<file path="src/rtl/key_expand_ctrl_if.sv">
// Bundles the key-request, round-key output and shared subword-unit signals
// of the AES-128 key expansion controller.
interface key_expand_ctrl_if;
  logic         start;
  logic [127:0] key_in;
  logic         busy;
  logic         rk_valid;
  logic [3:0]   rk_idx;
  logic [127:0] rk;
  logic         done;
  logic         sw_req;
  logic [31:0]  sw_word;
  logic [31:0]  sw_result;
  logic         sw_ack;

  // Controller side.
  modport slave (
    input  start, key_in, sw_result, sw_ack,
    output busy, rk_valid, rk_idx, rk, done, sw_req, sw_word
  );

  // Requester / subword-unit side.
  modport master (
    output start, key_in, sw_result, sw_ack,
    input  busy, rk_valid, rk_idx, rk, done, sw_req, sw_word
  );
endinterface

</file>
<file path="src/rtl/key_expand_ctrl.sv">
// AES-128 key expansion controller: produces round keys 0..10 one per
// subword transaction, borrowing an external shared SubWord unit.
module key_expand_ctrl (
  input  logic              clk,
  input  logic              rst,
  key_expand_ctrl_if.slave  bus
);

  typedef enum logic [1:0] {
    IDLE   = 2'd0,
    REQ    = 2'd1,
    GAP    = 2'd2,
    FINISH = 2'd3
  } state_t;

  state_t       state_reg, state_next;
  logic [31:0]  w_reg [4];
  logic [31:0]  w_next [4];
  logic [7:0]   rcon_reg, rcon_next;
  logic [127:0] rk_reg, rk_next;
  logic [3:0]   rk_idx_reg, rk_idx_next;
  logic         rk_valid_reg, rk_valid_next;
  logic         done_reg, done_next;

  logic [31:0]  t_word;
  logic [31:0]  acc_word;
  logic [31:0]  w_new [4];
  logic [31:0]  key_word [4];
  logic [127:0] rk_new;
  logic [7:0]   rcon_xtime;
  logic [3:0]   rk_idx_inc;

  assign t_word     = bus.sw_result ^ {rcon_reg, 24'h0};
  assign rcon_xtime = {rcon_reg[6:0], 1'b0} ^ (rcon_reg[7] ? 8'h1b : 8'h00);
  assign rk_idx_inc = rk_idx_reg + 4'd1;

  // Each new word is t XORed with the prefix of the old words, which keeps
  // the w0'..w3' chain free of combinational self-reference.
  always_comb begin
    acc_word = t_word;
    for (int i = 0; i < 4; i++) begin
      acc_word = acc_word ^ w_reg[i];
      w_new[i] = acc_word;
    end
  end

  genvar gi;
  generate
    for (gi = 0; gi < 4; gi++) begin : g_words
      assign key_word[gi]                = bus.key_in[127-32*gi -: 32];
      assign rk_new[127-32*gi -: 32]     = w_new[gi];
    end
  endgenerate

  always_comb begin
    state_next    = state_reg;
    w_next        = w_reg;
    rcon_next     = rcon_reg;
    rk_next       = rk_reg;
    rk_idx_next   = rk_idx_reg;
    rk_valid_next = 1'b0;
    done_next     = 1'b0;
    case (state_reg)
      IDLE: begin
        if (bus.start) begin
          w_next        = key_word;
          rk_next       = bus.key_in;
          rk_idx_next   = 4'd0;
          rk_valid_next = 1'b1;
          rcon_next     = 8'h01;
          state_next    = REQ;
        end
      end
      REQ: begin
        if (bus.sw_ack) begin
          w_next        = w_new;
          rk_next       = rk_new;
          rk_idx_next   = rk_idx_inc;
          rk_valid_next = 1'b1;
          rcon_next     = rcon_xtime;
          // done is registered alongside the round-10 key so both pulse together.
          if (rk_idx_inc == 4'd10) begin
            done_next  = 1'b1;
            state_next = FINISH;
          end else begin
            state_next = GAP;
          end
        end
      end
      GAP:     state_next = REQ;
      FINISH:  state_next = IDLE;
      default: state_next = IDLE;
    endcase
  end

  always_ff @(posedge clk) begin
    if (rst) begin
      state_reg    <= IDLE;
      for (int i = 0; i < 4; i++) w_reg[i] <= 32'h0;
      rcon_reg     <= 8'h0;
      rk_reg       <= 128'h0;
      rk_idx_reg   <= 4'd0;
      rk_valid_reg <= 1'b0;
      done_reg     <= 1'b0;
    end else begin
      state_reg    <= state_next;
      w_reg        <= w_next;
      rcon_reg     <= rcon_next;
      rk_reg       <= rk_next;
      rk_idx_reg   <= rk_idx_next;
      rk_valid_reg <= rk_valid_next;
      done_reg     <= done_next;
    end
  end

  assign bus.busy     = (state_reg != IDLE);
  assign bus.sw_req   = (state_reg == REQ);
  assign bus.sw_word  = {w_reg[3][23:0], w_reg[3][31:24]};
  assign bus.rk       = rk_reg;
  assign bus.rk_idx   = rk_idx_reg;
  assign bus.rk_valid = rk_valid_reg;
  assign bus.done     = done_reg;

endmodule

</file>
<file path="src/flat_wrapper.sv">
// flat-port wrapper written by rule: the top's interface ports become plain ports
module key_expand_ctrl_flat 
  (clk, rst, bus_start, bus_key_in, bus_sw_result, bus_sw_ack, bus_busy, bus_rk_valid, bus_rk_idx, bus_rk, bus_done, bus_sw_req, bus_sw_word);
  key_expand_ctrl_if bus_i ();
  input  logic clk;
  input  logic rst;
  input wire logic [$bits(bus_i.start)-1:0] bus_start;
  input wire logic [$bits(bus_i.key_in)-1:0] bus_key_in;
  input wire logic [$bits(bus_i.sw_result)-1:0] bus_sw_result;
  input wire logic [$bits(bus_i.sw_ack)-1:0] bus_sw_ack;
  output wire logic [$bits(bus_i.busy)-1:0] bus_busy;
  output wire logic [$bits(bus_i.rk_valid)-1:0] bus_rk_valid;
  output wire logic [$bits(bus_i.rk_idx)-1:0] bus_rk_idx;
  output wire logic [$bits(bus_i.rk)-1:0] bus_rk;
  output wire logic [$bits(bus_i.done)-1:0] bus_done;
  output wire logic [$bits(bus_i.sw_req)-1:0] bus_sw_req;
  output wire logic [$bits(bus_i.sw_word)-1:0] bus_sw_word;
  assign bus_i.start = bus_start;
  assign bus_i.key_in = bus_key_in;
  assign bus_i.sw_result = bus_sw_result;
  assign bus_i.sw_ack = bus_sw_ack;
  assign bus_busy = bus_i.busy;
  assign bus_rk_valid = bus_i.rk_valid;
  assign bus_rk_idx = bus_i.rk_idx;
  assign bus_rk = bus_i.rk;
  assign bus_done = bus_i.done;
  assign bus_sw_req = bus_i.sw_req;
  assign bus_sw_word = bus_i.sw_word;
  key_expand_ctrl u_core (.clk(clk), .rst(rst), .bus(bus_i));
endmodule
</file>
<file path="config.mk">
export PLATFORM = ihp-sg13g2
export DESIGN_NAME = key_expand_ctrl_flat
export DESIGN_NICKNAME = d
export VERILOG_FILES = /design/src/rtl/key_expand_ctrl_if.sv /design/src/rtl/key_expand_ctrl.sv /design/src/flat_wrapper.sv
export SDC_FILE = /design/constraint.sdc
export NUM_CORES = 1
export LEC_CHECK = 0
export BUFFER_PORTS_ARGS = -buffer_cell sg13g2_buf_2
export CAP_MARGIN = 20
export CORE_UTILIZATION = 50
export DETAILED_ROUTE_END_ITERATION = 8
export GPL_TIMING_DRIVEN = 1
export PLACE_DENSITY = 0.88
export SLEW_MARGIN = 20
export SYNTH_ARGS = -nofsm -noshare
export SYNTH_HDL_FRONTEND = slang
export SYNTH_SLANG_ARGS = --single-unit
</file>
<file path="constraint.sdc">
create_clock -name clk -period 2.9 [get_ports clk]
set_input_delay 0.58 -clock clk [delete_from_list [all_inputs] [get_ports clk]]
set_output_delay 0.58 -clock clk [all_outputs]
set_load 0.02 [all_outputs]
</file>
Yosys cells after proc, flatten, opt, wreduce, memory -nomap -nowiden --
Index checks and enable logic that the tools add are counted.
Word-level totals: bits in registers 272, bits of input ports 164, output and inout bits 168, logic and storage cells 49
Operators by class: $add $sub $neg 1, eq/ne operators 6, muxes and demuxes 18, bitwise logic cells 8, reduce and logical (&&, ||, !) cells 6
Operator list (count):
- 128-bit two-way mux | 2
- 128-bit case mux with 2 select lines | 1
- 32-bit XOR | 5
- 8-bit two-way mux | 2
- 8-bit case mux with 2 select lines | 1
- 4-bit two-way mux | 2
- 2-bit case mux with 4 select lines | 1
- 4-bit case mux with 2 select lines | 1
- 8-bit XOR | 1
- 5-bit two-way mux | 1
- 4-bit by 1-bit adder with 4-bit output (second input constant) | 1
- 2-bit == test (second input constant) | 2
- 4-bit == test (second input constant) | 1
- 1-bit two-way mux | 4
- 2-bit two-way mux | 2
- 2-bit != test (second input constant) | 2
- 2-bit nonzero test | 2
- 3-bit AND reduction | 1
- 3-bit OR reduction | 1
- 2-bit by 1-bit == test with 1-bit output (second input constant) | 1
- 2-bit zero test | 1
- 1-bit inverter | 2
- 1-bit case mux with 2 select lines | 1
- 2-bit AND reduction | 1

Depth between registers and ports, before layout --
word-level depth 7, mapped depth 8, mapped depth without buffers 6

Worst setup path after synthesis --
No wires, ideal clock.
path kind input -> register, start input port bus_start, end register u_core.w_reg, in the netlist u_core.bus.sw_word[14], library setup time 118 ps, data arrival time 1177 ps, required time 2782 ps, path slack 1605 ps, cell stages on the path 7, path buffers 2, cells stage by stage mux2_2 nand2b_2 buf_8 buf_4 nor4_1 mux2_1 nand2b_1
Between the ends: word-level cells in the longest chain between the ends 2
RTL lines:
- from (decl) | line flat_wrapper.sv:7 | input wire logic [$bits(bus_i.start)-1:0] bus_start;
- 2-bit != test (no source line)
- 3-bit AND reduction (no source line)
- to (signal assigned) | line key_expand_ctrl.sv:107 | w_reg <= w_next;
- to (decl) | line key_expand_ctrl.sv:17 | logic [31:0] w_reg [4];
Every way passes these cells. A chain may end at the register's enable or synchronous reset.

Final worst setup path --
start register u_core.state_reg[1], end register u_core.rk_reg[31], in the netlist u_core.bus.rk[31]
Between the ends: word-level cells in the longest chain between the ends 3, elaborated cells between the ends (all ways) 7, those cells by class 3 x eq/ne; 1 x mux; 3 x reduce/logical
RTL lines:
- from (decl) | line key_expand_ctrl.sv:16 | state_t state_reg, state_next;
- from (signal assigned) | line key_expand_ctrl.sv:106 | state_reg <= state_next;
- 2-bit by 1-bit == test with 1-bit output or 2-bit zero test (tied branches) | line key_expand_ctrl.sv:63 | case (state_reg)
- 2-bit != test (no source line) or 2-bit nonzero test (tied branches)
- 3-bit AND reduction (no source line)
- to (signal assigned) | line key_expand_ctrl.sv:109 | rk_reg <= rk_next;
- to (decl) | line key_expand_ctrl.sv:20 | logic [127:0] rk_reg, rk_next;
Parallel ways exist; a longest one is shown, timed or not.

==> impl_metrics.json <==
{
  "path_class": "flop to flop",
  "fillCellCount": 1737,
  "grt_antenna_before_repair": 0,
  "grt_setup_unrepaired": "no",
  "postCtsHoldBufs": 0,
  "drt_iter0_markers": 742,
  "drive_gt1_frac": 0.222,
  "pwr-share-seq": 0.454,
  "p_clk_frac": 0.353,
  "antenna_cells": 0,
  "ys_warn_count": 1,
  "period_share": 0.661,
  "place_inst": 1671,
  "syn_inst": 1193,
  "ys_ff_latch": 144,
  "cts_tree": "done",
  "internal_power_mw": 5.15,
  "final_cells": 1736,
  "wl_um": 45900,
  "hold_depth": 2,
  "postRouteAntennaNets": 0,
  "htreeDepth": 5,
  "largest_reg_flops": 93,
  "critical_path.max_stage_delay_ps": 230,
  "cts_setup_buffers": 0,
  "dp_hpwl_um": 36800,
  "hold_violations": 0,
  "metal2_length_um": 23700,
  "cts_buffer_depth": 3,
  "status": "finished, violations left",
  "drv_fanout": 1,
  "setup_viol": 0,
  "cts_resized": 0,
  "cap_violations": 0,
  "path_cells": "nand2b_1 -> buf_1 -> buf_1 -> buf_1 -> buf_1 -> buf_1 -> nor2_1 -> mux2_1 -> o21ai_1 -> o21ai_1",
  "setup-tns-final_ps": 0,
  "final_cell_mix": "332 x buf_2, 144 x dfrbpq_1, 144 x tiehi",
  "end_kind": "flop",
  "drcViolationCount": 0,
  "yosysSeqAreaShare": 0.392,
  "utilization": 0.653,
  "powerDensity_nw_per_um2": 296,
  "multi_input_area_um2": 8840,
  "routedWlPerCell_um": 26.4,
  "grt_pass1_vias": 9836,
  "dr_wl_metal4_um": 2610,
  "io_buffers": 331,
  "synth.distinct_cells": 30,
  "fin_nets": 1886,
  "grt_pass1_wl_um": 69900,
  "core_um2": 35000,
  "seq_area_um2": 7050,
  "holdCritPathClass": "flop to flop",
  "crit_top_cell": "buf_1",
  "avgSynthCellArea_um2": 15.1,
  "layout_min_cycle_time_ps": 1920,
  "dr.pass1.iters": 5,
  "synthesis.area_um2": 18000,
  "ff2ff_path_depth": 10,
  "p_leak_nw": 918,
  "io-pin-count": 332,
  "power_frac_comb": 0.194,
  "area_delta_synth_final_pct": 27.0,
  "arrival_ps": 2160,
  "grt_overflow": 0,
  "cp_slowest_cell": "buf_1",
  "clock_sink_count": 144,
  "slew_headroom": 0.906,
  "startpoint_type": "flop",
  "drv_slew": 0,
  "cp.required_ps": 3140,
  "fp-row-count": 49,
  "fin_worst_skew_ps": 6.81,
  "fmax_mhz": 522,
  "routed-wl-metal3_um": 19600,
  "drt-vias-per-instance": 5.80,
  "worst_pin_slew_ps": 236,
  "vias": 10061,
  "gp_congestion": 0.594,
  "cp_max_fo": 8,
  "tap_cells": 0,
  "path_clk_slew_ps": 30,
  "ir_drop_mv": 10.3,
  "numCtsBuffers": 49,
  "die_w_um": 225,
  "die_area_um2": 50500,
  "failed_checks": "max-fanout violations",
  "sw_frac_of_total": 0.239,
  "switchingPower_mw": 1.61,
  "ctsRootBufferMaster": "buf_8",
  "start_util": 0.514,
  "clk_latency_ps": 370,
  "grt_max_degree": 17,
  "grt_util_all_layers": 0.118,
  "final_common_cell": "buf_2",
  "die_h_um": 225
}
## layout make-up
class | instances | area share
clock buffers | 49 | 0.0658
clock inverters | 16 | 0.00381
inverters | 67 | 0.0165
multi-input cells | 854 | 0.387
flip-flops and latches | 144 | 0.309
tie cells | 144 | 0.0457
repair buffers | 462 | 0.173
## per-layer routing
layer	track usage	vias up	part of all wire
Metal1	-	5061	-
Metal2	0.307	4586	0.52
Metal3	0.176	410	0.43
Metal4	0.00458	4	0.057
Metal5	0	-	0.00041
## worst max-delay path: cells and delay by family (launching register included)
| family | cells | cell delay, ps |
|---|---|---|
| buffers and inverters | 5 | 1070 |
| muxes | 1 | 120 |
| and+or+nand+nor | 2 | 230 |
| DFF | 1 | 220 |
| AOI/OAI and AO/OA | 2 | 160 |
## synthesized netlist by cell type, drive strengths merged
| library cell | number | share of area |
|---|---|---|
| nor4 | 48 | 0.029 |
| xnor2 | 104 | 0.084 |
| nand2 | 36 | 0.015 |
| or2 | 2 | 0.0010 |
| o21ai | 131 | 0.066 |
| a21o | 2 | 0.0014 |
| a21oi | 68 | 0.034 |
| a221oi | 8 | 0.0064 |
| xor2 | 11 | 0.0089 |
| buf | 127 | 0.096 |
| nand3 | 3 | 0.0015 |
| nor3 | 34 | 0.017 |
| dfrbpq | 144 | 0.39 |
| nor2 | 95 | 0.038 |
| inv | 67 | 0.021 |
| nand2b | 51 | 0.026 |
| tiehi | 1 | 0.00040 |
| nand3b | 33 | 0.023 |
| mux2 | 33 | 0.033 |
| nor2b | 66 | 0.033 |
| and2 | 57 | 0.029 |
| a22oi | 72 | 0.043 |
## logic make-up (layout without fill, tap and decap cells)
family | count (synthesis) | after routing | synth area share
AO/OA/AOI/OAI | 281 | 281 | 0.152
XOR/XNOR | 115 | 115 | 0.0927
buffers and inverters | 194 | 594 | 0.117
flip-flops | 144 | 144 | 0.392
multiplexers | 33 | 33 | 0.0334
other | 1 | 144 | 0.000403
AND/OR/NAND/NOR | 425 | 425 | 0.213
## power by group through the flow
stage / Sequential, mW / Combinational (mW) / Clock (mW)
floorplan: 3.15 / 0.861 / 0
global placement: 3.08 / 1.26 / 0
detailed placement: 3.09 / 1.29 / 0
CTS: 3.07 / 1.30 / 2.41
global route: 3.09 / 1.43 / 2.52
finish: 3.07 / 1.31 / 2.38
## path summary, 6_finish.rpt
check | from | to | slack, ps
worst min register to register | u_core.w_reg[71] | u_core.w_reg[71] | 330
worst min-delay path | u_core.w_reg[71] | u_core.w_reg[71] | 330
worst max register to register | u_core.state_reg[1] | u_core.bus.rk[31] | 980
worst max-delay path | u_core.state_reg[1] | u_core.bus.rk[31] | 980
## stage by stage
step | setup WS [ps] | power (mW) | hold slack, ps | cell area, µm²
3_5_place_dp | 831 | 4.38 | 322 | 21300
2_1_floorplan | 1610 | 4.01 | 301 | 19000
5_1_grt | 815 | 7.03 | 344 | 22900
4_1_cts | 981 | 6.78 | 329 | 22900
6_report | 983 | 6.76 | 332 | 22900
3_3_place_gp | 884 | 4.33 | 311 | 21300
No activity file was read; power rests on OpenSTA's default activity.
